===== config.mk =====
export PLATFORM = ihp-sg13g2
export DESIGN_NAME = stream_rr_arbiter
export DESIGN_NICKNAME = d
export VERILOG_FILES = /design/src/rtl/stream_arb_pkg.sv /design/src/rtl/stream_skid_buf.sv /design/src/rtl/stream_rr_arbiter.sv
export SDC_FILE = /design/constraint.sdc
export NUM_CORES = 1
export LEC_CHECK = 0
export BUFFER_PORTS_ARGS = -buffer_cell sg13g2_buf_2
export CAP_MARGIN = 20
export CORE_MARGIN = 30
export CORE_UTILIZATION = 56
export CTS_CLUSTER_SIZE = 8
export DETAILED_ROUTE_END_ITERATION = 10
export GPL_TIMING_DRIVEN = 0
export PLACE_DENSITY = 0.91
export SYNTH_ARGS = -nofsm -noshare
export SYNTH_HDL_FRONTEND = slang
export SYNTH_SLANG_ARGS = --single-unit

===== constraint.sdc =====
create_clock -name clk -period 1.9 [get_ports clk]
set_input_delay 0.19 -clock clk [delete_from_list [all_inputs] [get_ports clk]]
set_output_delay 0.19 -clock clk [all_outputs]
set_load 0.005 [all_outputs]

===== src/rtl/stream_arb_pkg.sv =====
// Shared types and the round-robin pick helper for the stream arbiter.
package stream_arb_pkg;

  localparam int unsigned CTRL_LAST_BIT = 0;
  localparam int unsigned MAX_MASTERS   = 8;
  localparam int unsigned PICK_W        = 3;

  typedef enum logic [0:0] {ARB_IDLE, ARB_LOCKED} arb_state_e;

  typedef struct packed {
    logic              found;
    logic [PICK_W-1:0] idx;
  } rr_pick_t;

  // First set bit of valid at or above ptr, wrapping modulo n (n <= MAX_MASTERS, ptr < n).
  function automatic rr_pick_t rr_pick(input logic [MAX_MASTERS-1:0] valid,
                                       input logic [PICK_W-1:0]      ptr,
                                       input int unsigned            n);
    rr_pick_t    res;
    int unsigned i;
    res = '0;
    for (int unsigned k = 0; k < MAX_MASTERS; k++) begin
      if (k < n) begin
        i = 32'(ptr) + k;
        if (i >= n) i = i - n;
        if (!res.found && valid[PICK_W'(i)]) begin
          res.found = 1'b1;
          res.idx   = PICK_W'(i);
        end
      end
    end
    return res;
  endfunction

endpackage


===== src/rtl/stream_skid_buf.sv =====
// Two-entry registered skid buffer; in_ready comes from registered state only.
module stream_skid_buf #(
  parameter int unsigned W = 8
) (
  input  logic         clk,
  input  logic         rst,
  input  logic         in_valid,
  output logic         in_ready,
  input  logic [W-1:0] in_payload,
  output logic         out_valid,
  input  logic         out_ready,
  output logic [W-1:0] out_payload
);

  logic         out_valid_q, out_valid_d;
  logic         skid_valid_q, skid_valid_d;
  logic [W-1:0] out_q, out_d;
  logic [W-1:0] skid_q, skid_d;
  logic         accept;

  assign in_ready    = !skid_valid_q;
  assign accept      = in_valid && !skid_valid_q;
  assign out_valid   = out_valid_q;
  assign out_payload = out_q;

  // Output slot refills from the skid slot first, so order is preserved.
  always_comb begin
    out_valid_d  = out_valid_q;
    out_d        = out_q;
    skid_valid_d = skid_valid_q;
    skid_d       = skid_q;
    if (!out_valid_q || out_ready) begin
      if (skid_valid_q) begin
        out_valid_d  = 1'b1;
        out_d        = skid_q;
        skid_valid_d = 1'b0;
      end else begin
        out_valid_d = accept;
        if (accept) out_d = in_payload;
      end
    end else if (accept) begin
      skid_valid_d = 1'b1;
      skid_d       = in_payload;
    end
  end

  always_ff @(posedge clk) begin
    if (rst) begin
      out_valid_q  <= 1'b0;
      skid_valid_q <= 1'b0;
      out_q        <= '0;
      skid_q       <= '0;
    end else begin
      out_valid_q  <= out_valid_d;
      skid_valid_q <= skid_valid_d;
      out_q        <= out_d;
      skid_q       <= skid_d;
    end
  end

endmodule


===== src/rtl/stream_rr_arbiter.sv =====
// Round-robin arbiter sharing one registered output stream among NUM_MASTERS sources.
// Define STREAM_ARB_LOCK_EN to hold the grant for a whole burst (until ctrl LAST).
module stream_rr_arbiter
  import stream_arb_pkg::*;
#(
  parameter  int unsigned NUM_MASTERS = 4,
  parameter  int unsigned CTRL_BITS   = 8,
  parameter  int unsigned DATA_BITS   = 32,
  parameter  int unsigned CNT_BITS    = 16,
  localparam int unsigned SRC_W       = $clog2(NUM_MASTERS)
) (
  input  logic                             clk,
  input  logic                             rst,
  input  logic [NUM_MASTERS-1:0]           in_valid,
  output logic [NUM_MASTERS-1:0]           in_ready,
  input  logic [NUM_MASTERS*CTRL_BITS-1:0] in_ctrl,
  input  logic [NUM_MASTERS*DATA_BITS-1:0] in_data,
  output logic                             out_valid,
  input  logic                             out_ready,
  output logic [CTRL_BITS-1:0]             out_ctrl,
  output logic [DATA_BITS-1:0]             out_data,
  output logic [SRC_W-1:0]                 out_src,
  output logic [CNT_BITS-1:0]              beat_cnt
);

  localparam int unsigned PAY_W = SRC_W + CTRL_BITS + DATA_BITS;

  logic [CTRL_BITS-1:0] ctrl_arr [NUM_MASTERS];
  logic [DATA_BITS-1:0] data_arr [NUM_MASTERS];
  rr_pick_t             pick;
  logic                 grant_valid;
  logic [SRC_W-1:0]     grant_idx;
  logic [CTRL_BITS-1:0] grant_ctrl;
  logic [DATA_BITS-1:0] grant_data;
  logic                 buf_ready;
  logic                 can_accept;
  logic                 accept;
  logic [SRC_W-1:0]     ptr_q, ptr_d;
  logic [CNT_BITS-1:0]  cnt_q, cnt_d;
  logic [PAY_W-1:0]     out_payload;

  always_comb begin
    for (int unsigned i = 0; i < NUM_MASTERS; i++) begin
      ctrl_arr[i] = in_ctrl[i*CTRL_BITS +: CTRL_BITS];
      data_arr[i] = in_data[i*DATA_BITS +: DATA_BITS];
    end
  end

  assign pick = rr_pick(MAX_MASTERS'(in_valid), PICK_W'(ptr_q), NUM_MASTERS);

`ifdef STREAM_ARB_LOCK_EN
  arb_state_e       state_q, state_d;
  logic [SRC_W-1:0] owner_q, owner_d;

  // A locked burst owner keeps the grant even while it has no valid beat.
  always_comb begin
    grant_valid = pick.found;
    grant_idx   = SRC_W'(pick.idx);
    if (state_q == ARB_LOCKED) begin
      grant_valid = in_valid[owner_q];
      grant_idx   = owner_q;
    end
  end

  always_comb begin
    state_d = state_q;
    owner_d = owner_q;
    case (state_q)
      ARB_IDLE: begin
        if (accept && !grant_ctrl[CTRL_LAST_BIT]) begin
          state_d = ARB_LOCKED;
          owner_d = grant_idx;
        end
      end
      ARB_LOCKED: begin
        if (accept && grant_ctrl[CTRL_LAST_BIT]) state_d = ARB_IDLE;
      end
      default: state_d = ARB_IDLE;
    endcase
  end

  always_ff @(posedge clk) begin
    if (rst) begin
      state_q <= ARB_IDLE;
      owner_q <= '0;
    end else begin
      state_q <= state_d;
      owner_q <= owner_d;
    end
  end
`else
  always_comb begin
    grant_valid = pick.found;
    grant_idx   = SRC_W'(pick.idx);
  end
`endif

  assign grant_ctrl = ctrl_arr[grant_idx];
  assign grant_data = data_arr[grant_idx];

  // Nothing is offered while reset is asserted, so no beat is silently dropped.
  assign can_accept = buf_ready && !rst;
  assign accept     = grant_valid && can_accept;

  always_comb begin
    for (int unsigned i = 0; i < NUM_MASTERS; i++) begin
      in_ready[i] = can_accept && grant_valid && (grant_idx == SRC_W'(i));
    end
  end

  always_comb begin
    ptr_d = ptr_q;
    if (accept) begin
      ptr_d = (grant_idx == SRC_W'(NUM_MASTERS - 1)) ? '0 : grant_idx + SRC_W'(1);
    end
    cnt_d = cnt_q;
    if (out_valid && out_ready && (cnt_q != '1)) cnt_d = cnt_q + CNT_BITS'(1);
  end

  always_ff @(posedge clk) begin
    if (rst) begin
      ptr_q <= '0;
      cnt_q <= '0;
    end else begin
      ptr_q <= ptr_d;
      cnt_q <= cnt_d;
    end
  end

  stream_skid_buf #(
    .W (PAY_W)
  ) u_skid (
    .clk         (clk),
    .rst         (rst),
    .in_valid    (accept),
    .in_ready    (buf_ready),
    .in_payload  ({grant_idx, grant_ctrl, grant_data}),
    .out_valid   (out_valid),
    .out_ready   (out_ready),
    .out_payload (out_payload)
  );

  assign {out_src, out_ctrl, out_data} = out_payload;
  assign beat_cnt = cnt_q;

endmodule


==> results of run 1 <==
==> path summary, 6_finish.rpt <==
check	from	endpoint	cells after the start	slack (ns)
min	out_ready	u_skid.skid_valid_q$_SDFFE_PP0P_	3	0.13
max reg2reg	ptr_q[0]$_SDFFE_PP0P_	u_skid.skid_q[38]$_SDFFE_PP0P_	10	0.21
min reg2reg	u_skid.skid_q[24]$_SDFFE_PP0P_	u_skid.skid_q[24]$_SDFFE_PP0P_	2	0.28
max	ptr_q[0]$_SDFFE_PP0P_	in_ready[2]	10	0.14
==> what timing repair did <==
item / CTS / global route
setup buffers: 0 / 2
gates resized for setup: 3 / 2
endpoints found under the setup margin: 4 / 4
gates cloned: 0 / 0
==> stage by stage <==
stage                     util (%)  hold WS (ns)  setup TNS (ns)  instance area [um^2]  total power, mW
after CTS                     76.3         0.115               0                 14400             5.78
after detailed placement      74.0         0.276          -0.217                 13900             4.60
after global placement        72.3         0.271               0                 13600             4.51
final                         76.5         0.129               0                 14400             5.79
after floorplan                  -         0.261               0                 11500             4.09
after global routing          76.5         0.108               0                 14400             5.99
==> sequential cells by signal (all words and copies together), names as in the netlist <==
signal	flops
u_skid.out_payload	42
u_skid.skid_q	42
beat_cnt	16
ptr_q	2
u_skid.out_valid	1
u_skid.skid_valid_q	1
==> cell families (layout without fill, tap and decap cells) <==
family	Yosys count	count (layout)	share of synthesized area, %
AOI/OAI and AO/OA	169	169	16.8
buffers and inverters	71	371	6.71
and+or+nand+nor	179	179	13.7
muxes	81	81	13.9
other	1	104	0.0674
DFF	104	104	47.3
xor gates and xnor gates	11	11	1.48
==> cell usage in the layout, fill, tap and decap left out, types with 9 or more instances in the layout <==
master and n:
sg13g2_buf_2 246, sg13g2_a22oi_1 107, sg13g2_dfrbpq_1 104, sg13g2_tiehi 104, sg13g2_nand2_1 91, sg13g2_mux2_1 68
sg13g2_buf_1 63, sg13g2_o21ai_1 35, sg13g2_nor2_1 35, sg13g2_inv_1 27, sg13g2_buf_8 27, sg13g2_a221oi_1 15
sg13g2_mux2_2 13, sg13g2_a21oi_1 10, sg13g2_nor3_1 9
==> power by group <==
group / total (mW) / internal (mW) / switching (mW)
clock network: 1.19 / 0.649 / 0.546
logic: 1.22 / 0.620 / 0.605
registers: 3.37 / 3.28 / 0.0846
total: 5.79 / 4.55 / 1.24
==> routing by layer <==
metal / track usage, % / share of wire, % / vias up
Metal1: - / - / 3022
Metal2: 27.2 / 54 / 2676
Metal3: 16.0 / 42 / 199
Metal4: 0.101 / 3.6 / 8
Metal5: 0 / 0.11 / -
==> critical path, cell delays in order, from the launching register on <==
cell and delay (ns):
sg13g2_dfrbpq_1 0.19, sg13g2_inv_1 0.06, sg13g2_a221oi_1 0.09, sg13g2_a21oi_1 0.11
sg13g2_buf_4 0.12, sg13g2_buf_4 0.10, sg13g2_buf_4 0.14, sg13g2_buf_2 0.12
sg13g2_buf_4 0.13, sg13g2_and2_1 0.10, sg13g2_buf_2 0.08
==> area by class of cell <==
| class | count | share of cell area (%) |
|---|---|---|
| sequential | 104 | 35.4 |
| multi-input combinational | 440 | 34.4 |
| timing repair buffer | 275 | 16.9 |
| tie | 104 | 5.25 |
| buffer | 52 | 4.34 |
| clock buffer | 17 | 2.72 |
| inverter | 19 | 0.719 |
| clock inverter | 8 | 0.303 |
==> Flow_metrics.wiki, run 1 <==
{| class="wikitable"
! Metric !! Value
|-
| Routed via count divided by cell count || 5.79
|-
| Flip-flop and latch count after synthesis || 104
|-
| Starting density of the core || between 50% and 60%
|-
| CTS Root Cell || sg13g2_buf_4
|-
| Overall routing resource usage || 10.5%
|-
| I/O pin count || 230
|-
| Critical path startpoint category || register
|-
| Overflow left after global routing || 0
|-
| Worst-case vdd ir drop || 8380 uV
|-
| Count of unique library cells instantiated by Yosys || 35
|-
| Post-route DRC || 0
|-
| Initial antenna violation count || 0
|-
| Final weighted congestion in routability-driven placement || 0.594
|-
| Req. time, crit path || 1.71 ns
|-
| TritonCTS clock tree || built
|-
| Number of buffers on the longest clock path || 2
|-
| Dominant cell type by area after synthesis || sg13g2_dfrbpq_1
|-
| Fin worst setup slack || 0.139 ns
|-
| Multi-input logic area || 0.00495 mm^2
|-
| Count of vias placed by the detailed router || 5905
|-
| Share of the synthesized area in the top cell type || 47.3%
|-
| Routed wire per std cell || 31.1 um
|-
| Routed length on Metal2 || around 17000 um
|-
| CP Max Fanout || 8
|-
| Number of instances in the synthesized netlist || around 620
|-
| Post-Layout Cell Count || roughly 1.0k
|-
| Critical path endpoint category || primary output
|-
| Max Slew Vio Count || 0
|-
| Number of DRC violations after detailed-routing iteration 0 || between 400 and 500
|-
| Post-route clock skew || 0.00454 ns
|-
| RSZ-0062 raised after global routing || false
|-
| Sum of Metal3 wire segment lengths after detailed routing || 13400 um
|-
| Maxcap violations || 0
|-
| Port buffer count || 229
|-
| Top cells by instance count after synthesis || 107 x sg13g2_a22oi_1, 104 x sg13g2_dfrbpq_1, 91 x sg13g2_nand2_1
|-
| Die Height || 199 um
|-
| First-pass GRT wire length || 45800 um
|-
| Insertion delay of the later-clocked pin in the worst-skew pair || 0.34 ns
|-
| Netlist area before placement || between 0.01 and 0.015 mm^2
|-
| Fill count || 839
|-
| HPWL reported at the end of detailed placement || 26600 um
|-
| Pins over their fanout limit || 1
|-
| Site Rows || 36
|-
| Placement-stage worst setup slack || -0.0798 ns
|-
| Seq/Total Area, Yosys || 47.3%
|-
| Die W || 199 um
|-
| Achievable Freq || 568 MHz
|-
| Proportion of layout cells with a drive suffix above 1 || between 20% and 30%
|-
| TritonCTS buffer count || 17
|-
| Min-delay worst type || input port to register
|-
| N_diodes || 0
|-
| Count of hold buffers inserted by post-cts repair || 0
|-
| Top cells by area, synth || sg13g2_dfrbpq_1 47%, sg13g2_mux2_1 11%, sg13g2_a22oi_1 11%
|-
| Number of global-route vias before repair || around 6k
|-
| Post-synth top flop || sg13g2_dfrbpq_1
|-
| Power Dens Cells || 402 mW/mm^2
|-
| Actual slew at the worst max-slew pin || 0.326 ns
|-
| Worst relative slew slack || 87.0%
|-
| Leak Pwr || 374 nW
|-
| Total number of yosys warnings || 1
|-
| Failing checks || fanout limit
|-
| Area overhead of the layout relative to synthesis || 33.6%
|-
| Area of the die || roughly 0.039 mm^2
|-
| Num tapcells || 0
|-
| Most frequent cell after synthesis || sg13g2_a22oi_1
|-
| Routed wire length || 31700 um
|-
| Amount of wire on Metal4 after detailed routing || 1150 um
|-
| Average cell area after synthesis || 17.5 um^2
|-
| Layout Nets || roughly 1.2k
|-
| Detailed Routing Iterations Pass 1 || 4
|-
| Number of sinks handled by clock tree synthesis || 104
|-
| Run status || finished with violations
|-
| Area of the core region || roughly 0.019 mm^2
|-
| Cell count after placement || 992
|-
| Pin count of the biggest net entering global routing || 17
|-
| Kind of critical path || register to primary output
|-
| Reg area || 0.00509 mm^2
|-
| Final hold violation count || 0
|-
| Final worst path period share || between 90% and 100%
|-
| Deepest level of the CTS H-tree || 4
|-
| Arrival time worst endpoint || 1.57 ns
|-
| Clock-pin slew on the worst setup and hold paths || 0.04 ns
|-
| Number of failing setup endpoints in the final timing report || 0
|-
| Minimum clock period after layout || 1.76 ns
|-
| Residual antenna-violating net count after detailed routing || 0
|}
No activity file was read; power rests on OpenSTA's default activity.
==> inputs of run 2 (changes only) <==
Settings changed: BUFFER_PORTS_ARGS -buffer_cell sg13g2_buf_2 to unset, CORE_UTILIZATION 56 to 66, DONT_BUFFER_PORTS set to 1, PLACE_DENSITY 0.91 to 0.89.
==> run 2 against run 1 <==
Compared with the run above:
- the run still ends with fanout limit unresolved
- non-clock buffer count shrank 231
- total power shrank 3.4%
- routed wire length shrank 3.9%
- maximum frequency grew 0.65%
- via count shrank 8.5%
- combinational power shrank 21%
- largest power group unchanged
==> Flow_metrics.wiki, run 2 (synthesized netlist as in run 1, its figures left out) <==
{| class="wikitable"
! Metric !! Value
|-
| Run status || finished with violations (unchanged)
|-
| Failing checks || fanout limit (unchanged)
|-
| Min-delay worst type || input port to register (unchanged)
|-
| Chain of cells forming the critical path || inv_1, a221oi_1, a21oi_1, buf_4, buf_4, buf_4, buf_2, buf_4, and2_2 (was inv_1, a221oi_1, a21oi_1, buf_4, buf_4, buf_4, buf_2, buf_4, and2_1, buf_2)
|-
| Insertion delay of the later-clocked pin in the worst-skew pair || 0.34 ns (about the same)
|-
| First-pass GRT wire length || 43800 um (was 45800 um)
|-
| Final weighted congestion in routability-driven placement || 0.623 (was 0.594)
|-
| I/O pin count || 230 (unchanged)
|-
| Area of the die || 0.0353 mm^2 (was 0.0395 mm^2)
|-
| End of the worst hold path || u_skid.skid_valid_q$_SDFFE_PP0P_ (unchanged)
|-
| Number of DRC violations after detailed-routing iteration 0 || 392 (was 462)
|-
| Most prevalent standard cell on the critical path || sg13g2_buf_4 (unchanged)
|-
| Post-route clock skew || 0.00761 ns (was 0.00454 ns)
|-
| Routed length on Metal2 || 15400 um (was 17100 um)
|-
| Maxcap violations || 0 (unchanged)
|-
| Cell count after placement || 762 (was 992)
|-
| Leak Pwr || 303 nW (was 374 nW)
|-
| Overall routing resource usage || 11.2% (was 10.5%)
|-
| Proportion of layout cells with a drive suffix above 1 || 10.0% (was 29.9%)
|-
| Total power draw || 5.59 mW (was 5.79 mW)
|-
| Worst-case vdd ir drop || 5280 uV (was 8380 uV)
|-
| Sum of Metal3 wire segment lengths after detailed routing || 13600 um (was 13400 um)
|-
| Hold Worst Slack || 0.0374 ns (was 0.129 ns)
|-
| R2R setup slack || 0.19 ns (was 0.21 ns)
|-
| Number of sinks handled by clock tree synthesis || 104 (unchanged)
|-
| Routed wire per std cell || 38.7 um (was 31.1 um)
|-
| Library cell contributing the largest single delay on the critical path || sg13g2_dfrbpq_1 (unchanged)
|-
| Final worst path period share || 92.1% (was 92.7%)
|-
| Area overhead of the layout relative to synthesis || 14.2% (was 33.6%)
|-
| Instance count along the most critical hold path || 2 (was 3)
|-
| Minimum clock period after layout || 1.75 ns (was 1.76 ns)
|-
| Number of global-route vias before repair || 5399 (was 6012)
|-
| Req. time, crit path || 1.71 ns (about the same)
|-
| RSZ-0062 raised after global routing || false (unchanged)
|-
| Arrival time worst endpoint || 1.56 ns (was 1.57 ns)
|-
| Origin of the critical flop-to-flop path || ptr_q[1]$_SDFFE_PP0P_ (was ptr_q[0]$_SDFFE_PP0P_)
|-
| Cells on worst reg2reg path || 8 (was 10)
|-
| Pins over their fanout limit || 1 (unchanged)
|-
| Detailed Routing Iterations Pass 1 || 5 (was 4)
|-
| Destination of the worst register-to-register timing path || u_skid.out_payload[29]$_SDFFE_PP0P_ (was u_skid.skid_q[38]$_SDFFE_PP0P_)
|-
| Area of the core region || 0.0159 mm^2 (was 0.0188 mm^2)
|-
| Initial antenna violation count || 0 (unchanged)
|-
| Amount of wire on Metal4 after detailed routing || 1410 um (was 1150 um)
|-
| Power Dens Cells || 454 mW/mm^2 (was 402 mW/mm^2)
|-
| Leading cell type in the layout, fill and taps excluded || sg13g2_a22oi_1 (was sg13g2_buf_2)
|-
| TritonCTS clock tree || built (unchanged)
|-
| Die Height || 188 um (was 199 um)
|-
| Kind of critical path || register to primary output (unchanged)
|-
| CTS Root Cell || sg13g2_buf_4 (unchanged)
|-
| Worst relative slew slack || 86.8% (was 87.0%)
|-
| Critical path startpoint category || register (unchanged)
|-
| Post-route DRC || 0 (unchanged)
|-
| Post-Layout Cell Count || 788 (was 1019)
|-
| Number of failing setup endpoints in the final timing report || 0 (unchanged)
|-
| Leading cell types in the layout, fill and taps excluded || 107 x sg13g2_a22oi_1, 104 x sg13g2_dfrbpq_1, 104 x sg13g2_tiehi (was 246 x sg13g2_buf_2, 107 x sg13g2_a22oi_1, 104 x sg13g2_dfrbpq_1, 104 x sg13g2_tiehi, 91 x sg13g2_nand2_1)
|-
| Number of buffers on the longest clock path || 2 (unchanged)
|-
| Port buffer count || 0 (was 229)
|-
| HPWL reported at the end of detailed placement || 25300 um (was 26600 um)
|-
| Achievable Freq || 571 MHz (was 568 MHz)
|-
| Actual slew at the worst max-slew pin || 0.330 ns (was 0.326 ns)
|-
| Count of hold buffers inserted by post-cts repair || 0 (unchanged)
|-
| Site Rows || 33 (was 36)
|-
| Total non-filler cell area in the finished layout || 0.0123 mm^2 (was 0.0144 mm^2)
|-
| Deepest level of the CTS H-tree || 4 (unchanged)
|-
| # Post-CTS Setup Buffers || 0 (unchanged)
|-
| Routed via count divided by cell count || 6.85 (was 5.79)
|-
| N_diodes || 0 (unchanged)
|-
| Critical path endpoint category || primary output (unchanged)
|-
| Count of vias placed by the detailed router || 5401 (was 5905)
|-
| TritonCTS buffer count || 17 (unchanged)
|-
| Post-DP Area || 0.0118 mm^2 (was 0.0139 mm^2)
|-
| CP Max Fanout || 8 (unchanged)
|-
| Num tapcells || 0 (unchanged)
|-
| Final hold violation count || 0 (unchanged)
|-
| Final core occ || 77.6% (was 76.5%)
|-
| Starting density of the core || 67.9% (was 57.3%)
|-
| Routed wire length || 30500 um (was 31700 um)
|-
| Worst min-delay path startpoint || out_ready (unchanged)
|-
| Max Slew Vio Count || 0 (unchanged)
|-
| Stage delay of the slowest cell on the critical path || 0.19 ns (about the same)
|-
| Die W || 188 um (was 199 um)
|-
| Clock-pin slew on the worst setup and hold paths || 0.04 ns (about the same)
|-
| Pin count of the biggest net entering global routing || 17 (unchanged)
|-
| Layout Nets || 949 (was 1180)
|-
| Overflow left after global routing || 0 (unchanged)
|-
| Residual antenna-violating net count after detailed routing || 0 (unchanged)
|}
-- run 2: what timing repair did --
action | CTS | global route
hold endpoints to repair | 0 | 0
endpoints found under the setup margin | 16 | 20
cloned | 0 | 0
pin swaps | 0 | 0
resized for setup | 3 | 5
-- run 2: worst max path at each step --
| stage | slack (ns) | depth (start not counted) | to | startpoint |
|---|---|---|---|---|
| 2_1_floorplan | 0.65 | 8 | beat_cnt[11]$_SDFFE_PP0P_ | beat_cnt[1]$_SDFFE_PP0P_ |
| 3_3_place_gp | 0.46 | 8 | u_skid.skid_q[36]$_SDFFE_PP0P_ | in_valid[1] |
| 3_5_place_dp | -0.06 | 11 | u_skid.out_payload[37]$_SDFFE_PP0P_ | in_valid[1] |
| 4_1_cts | 0.04 | 11 | u_skid.out_payload[37]$_SDFFE_PP0P_ | ptr_q[0]$_SDFFE_PP0P_ |
| 5_1_grt | 0.03 | 9 | in_ready[0] | ptr_q[0]$_SDFFE_PP0P_ |
| 6_report | 0.15 | 9 | in_ready[0] | ptr_q[0]$_SDFFE_PP0P_ |
-- run 2: power breakdown --
| group | switching [mW] | internal (mW) |
|---|---|---|
| clock network | 0.558 | 0.649 |
| logic | 0.511 | 0.459 |
| registers | 0.132 | 3.28 |
-- run 2: critical path, delay by kind of cell (launching register included) --
kind	cells	cell delay (ns)
AO/OA/AOI/OAI	2	0.19
buffers and inverters	6	0.70
flip-flops	1	0.19
AND/OR/NAND/NOR	1	0.13
-- run 2: layout make-up --
type                    instances  area [um^2]
plain buffers                  52          624
inverters                      19          103
tie cells                     104          755
clock buffers                  17          392
clock inverters                 8         43.5
repair buffers                 44          336
fillers                       651         3560
flip-flops and latches        104         5090
multi-input cells             440         4960
-- run 2: metal layers --
layer	global-route usage, %	share of wire, %	up-vias
Metal3	17.7	45	265
Metal1	-	-	2563
Metal2	27.9	51	2565
Metal4	0.471	4.6	8
Metal5	0	0.13	-
-- run 2: metrics by stage --
step	setup slack (ns)	setup TNS, ns
finish	0.150	0
global route	0.0307	0
CTS	0.0353	0
detailed placement	-0.0579	-0.162
global placement	0.462	0
floorplan	0.652	0
==> inputs of run 3 (changes only) <==
Settings changed: CTS_BUF_LIST set to sg13g2_buf_8.
==> run 3 against run 2 <==
Compared with the run above:
- the run still ends with fanout limit unresolved
- sequential power barely moved
- clock skew decreased by 0.0029 ns
- clock power barely moved
- combinational power down 0.9%
- via count grew 0.30%
- final cell count unchanged
- register-to-register slack got worse by 0.03 ns
- core utilization fell by 0.057 points
- first-iteration DRC count decreased by 3.1%
- sequential share of layout area is essentially flat
- count of clock-buffer cells in the layout unchanged
==> Flow_metrics.wiki, run 3 (synthesized netlist as in run 1, its figures left out) <==
{| class="wikitable"
! Metric !! Value
|-
| Run status || finished with violations (unchanged)
|-
| Failing checks || fanout limit (unchanged)
|-
| TritonCTS clock tree || built (unchanged)
|-
| Number of DRC violations after detailed-routing iteration 0 || 380 (was 392)
|-
| Post-route DRC || 0 (unchanged)
|-
| Port buffer count || 0 (unchanged)
|-
| Sw frac || 21.4% (was 21.5%)
|-
| Post-route clock skew || 0.00471 ns (was 0.00761 ns)
|-
| RSZ-0062 raised after global routing || false (unchanged)
|-
| Routed wire per std cell || 38.7 um (about the same)
|-
| Pins over their fanout limit || 1 (unchanged)
|-
| Critical path endpoint category || register (was primary output)
|-
| Power Dens Cells || 456 mW/mm^2 (was 454 mW/mm^2)
|-
| Combinational fraction of design power || 17.1% (was 17.3%)
|-
| TritonCTS buffer count || 17 (unchanged)
|-
| Overall routing resource usage || 11.2% (about the same)
|-
| Insertion delay of the later-clocked pin in the worst-skew pair || 0.23 ns (was 0.34 ns)
|-
| Req. time, crit path || 2.00 ns (was 1.71 ns)
|-
| Kind of critical path || register to register (was register to primary output)
|-
| Worst relative slew slack || 86.7% (was 86.8%)
|-
| I/O pin count || 230 (unchanged)
|-
| # Post-CTS Setup Buffers || 0 (unchanged)
|-
| Fill count || 655 (was 651)
|-
| Number of buffers on the longest clock path || 2 (unchanged)
|-
| Detailed Routing Iterations Pass 1 || 5 (unchanged)
|-
| Area of the core region || 0.0159 mm^2 (unchanged)
|-
| CP Max Fanout || 8 (unchanged)
|-
| Leading cell types in the layout, fill and taps excluded || 107 x sg13g2_a22oi_1, 104 x sg13g2_dfrbpq_1, 104 x sg13g2_tiehi (unchanged)
|-
| Minimum clock period after layout || 1.74 ns (was 1.75 ns)
|-
| Clock-pin slew on the worst setup and hold paths || 0.03 ns (was 0.04 ns)
|-
| Pin count of the biggest net entering global routing || 17 (unchanged)
|-
| Busiest layer in global routing || Metal2 (unchanged)
|-
| Proportion of layout cells with a drive suffix above 1 || 9.90% (was 10.0%)
|-
| Overflow left after global routing || 0 (unchanged)
|-
| Maxcap violations || 0 (unchanged)
|-
| Leading cell type in the layout, fill and taps excluded || sg13g2_a22oi_1 (unchanged)
|-
| Initial antenna violation count || 0 (unchanged)
|-
| Final core occ || 77.5% (was 77.6%)
|-
| Residual antenna-violating net count after detailed routing || 0 (unchanged)
|-
| Starting density of the core || 67.9% (unchanged)
|-
| Arrival time worst endpoint || 1.84 ns (was 1.56 ns)
|-
| Layout Nets || 949 (unchanged)
|-
| Count of vias placed by the detailed router || 5417 (was 5401)
|-
| Metal4 routing resource usage after global routing || 0.471% (unchanged)
|-
| Count of hold buffers inserted by post-cts repair || 0 (unchanged)
|-
| Net switching component of the power || 1.20 mW (about the same)
|-
| Leak Pwr || 302 nW (was 303 nW)
|-
| Achievable Freq || 575 MHz (was 571 MHz)
|-
| Number of global-route vias before repair || 5408 (was 5399)
|-
| Actual slew at the worst max-slew pin || 0.334 ns (was 0.330 ns)
|-
| Global routing usage on Metal2 || 28.1% (was 27.9%)
|-
| Max Slew Vio Count || 0 (unchanged)
|-
| First-pass GRT wire length || 43800 um (about the same)
|-
| Area overhead of the layout relative to synthesis || 14.1% (was 14.2%)
|-
| Die W || 188 um (unchanged)
|-
| Number of sinks handled by clock tree synthesis || 104 (unchanged)
|-
| Worst-case vdd ir drop || 7120 uV (was 5280 uV)
|-
| Post-route setup TNS || 0 ns (unchanged)
|-
| Site Rows || 33 (unchanged)
|-
| N_diodes || 0 (unchanged)
|-
| Critical path startpoint category || register (unchanged)
|-
| Min-delay worst type || input port to register (unchanged)
|-
| Routed via count divided by cell count || 6.87 (was 6.85)
|-
| Number of failing setup endpoints in the final timing report || 0 (unchanged)
|-
| Global-route track usage on Metal3 || 17.6% (was 17.7%)
|-
| Num tapcells || 0 (unchanged)
|-
| CTS Root Cell || sg13g2_buf_8 (was sg13g2_buf_4)
|-
| Final worst path period share || 91.6% (was 92.1%)
|-
| HPWL reported at the end of detailed placement || 25300 um (unchanged)
|-
| Die Height || 188 um (unchanged)
|-
| Internal power || 4.40 mW (was 4.39 mW)
|-
| Clk network pwr share || 21.9% (was 21.6%)
|-
| Routed wire length || 30500 um (about the same)
|-
| Final weighted congestion in routability-driven placement || 0.623 (unchanged)
|-
| Share of power burned in registers || 61.0% (was 61.1%)
|-
| Final hold violation count || 0 (unchanged)
|-
| Hold Worst Slack || 0.152 ns (was 0.0374 ns)
|-
| Deepest level of the CTS H-tree || 4 (unchanged)
|-
| Area of the die || 0.0353 mm^2 (unchanged)
|}
==> run 3: cell types whose count changed in the layout (fill, tap and decap cells not counted) <==
cell and delta:
sg13g2_buf_4 -4, sg13g2_buf_2 +3, sg13g2_and2_1 +1, sg13g2_buf_8 +1, sg13g2_and2_2 -1
==> run 3: final timing paths <==
kind / from / end / slack [ns] / cells past startpoint
min reg2reg: u_skid.skid_q[23]$_SDFFE_PP0P_ / u_skid.skid_q[23]$_SDFFE_PP0P_ / 0.28 / 2
max reg2reg: ptr_q[0]$_SDFFE_PP0P_ / u_skid.out_payload[37]$_SDFFE_PP0P_ / 0.16 / 11
min: out_ready / u_skid.skid_valid_q$_SDFFE_PP0P_ / 0.15 / 2
max: ptr_q[0]$_SDFFE_PP0P_ / u_skid.out_payload[37]$_SDFFE_PP0P_ / 0.16 / 11
==> run 3: stage by stage <==
stage | std cells | total power, mW | worst slack, ns | instance area [um^2]
after detailed placement | 762 | 4.38 | -0.0579 | 11800
after global routing | 788 | 5.79 | 0.0169 | 12300
after CTS | 787 | 5.59 | 0.0715 | 12300
after global placement | 719 | 4.29 | 0.462 | 11500
final | 788 | 5.60 | 0.160 | 12300
after floorplan | 719 | 4.09 | 0.652 | 11500
==> run 3: final cells by class <==
class / count / area, um^2 / share of cell area (%)
Timing Repair Buffer: 44 / 325 / 2.64
Clock inverter: 8 / 43.5 / 0.354
Tie cell: 104 / 755 / 6.14
Multi-Input combinational cell: 440 / 4960 / 40.3
Clock buffer: 17 / 401 / 3.26
Buffer: 52 / 619 / 5.03
Sequential cell: 104 / 5090 / 41.4
Inverter: 19 / 103 / 0.841
==> run 3: timing repair <==
action                     in CTS  in global routing
gates resized for setup         2                  2
setup endpoints to repair      14                  3
cloned                          0                  0
==> run 3: per-layer routing <==
layer | up-vias | wire, um
Metal1 | 2558 | -
Metal2 | 2587 | 15400
Metal3 | 262 | 13600
Metal4 | 10 | 1490
Metal5 | - | 77
==> run 3: worst max-delay path, cell delays in order (launching register included) <==
cell and delay [ns]:
sg13g2_dfrbpq_1 0.19, sg13g2_inv_1 0.07, sg13g2_a221oi_1 0.09, sg13g2_a21oi_1 0.10, sg13g2_buf_2 0.14, sg13g2_buf_4 0.13, sg13g2_buf_2 0.16, sg13g2_buf_2 0.14
sg13g2_buf_2 0.18, sg13g2_mux2_1 0.23, sg13g2_a22oi_1 0.12, sg13g2_o21ai_1 0.08
==> run 3: power groups by stage <==
stage,clock network [mW],registers (mW),logic [mW]
4_1_cts,1.23,3.42,0.938
6_report,1.23,3.42,0.960
3_5_place_dp,0,3.45,0.927
3_3_place_gp,0,3.44,0.845
2_1_floorplan,0,3.38,0.709
5_1_grt,1.32,3.44,1.04
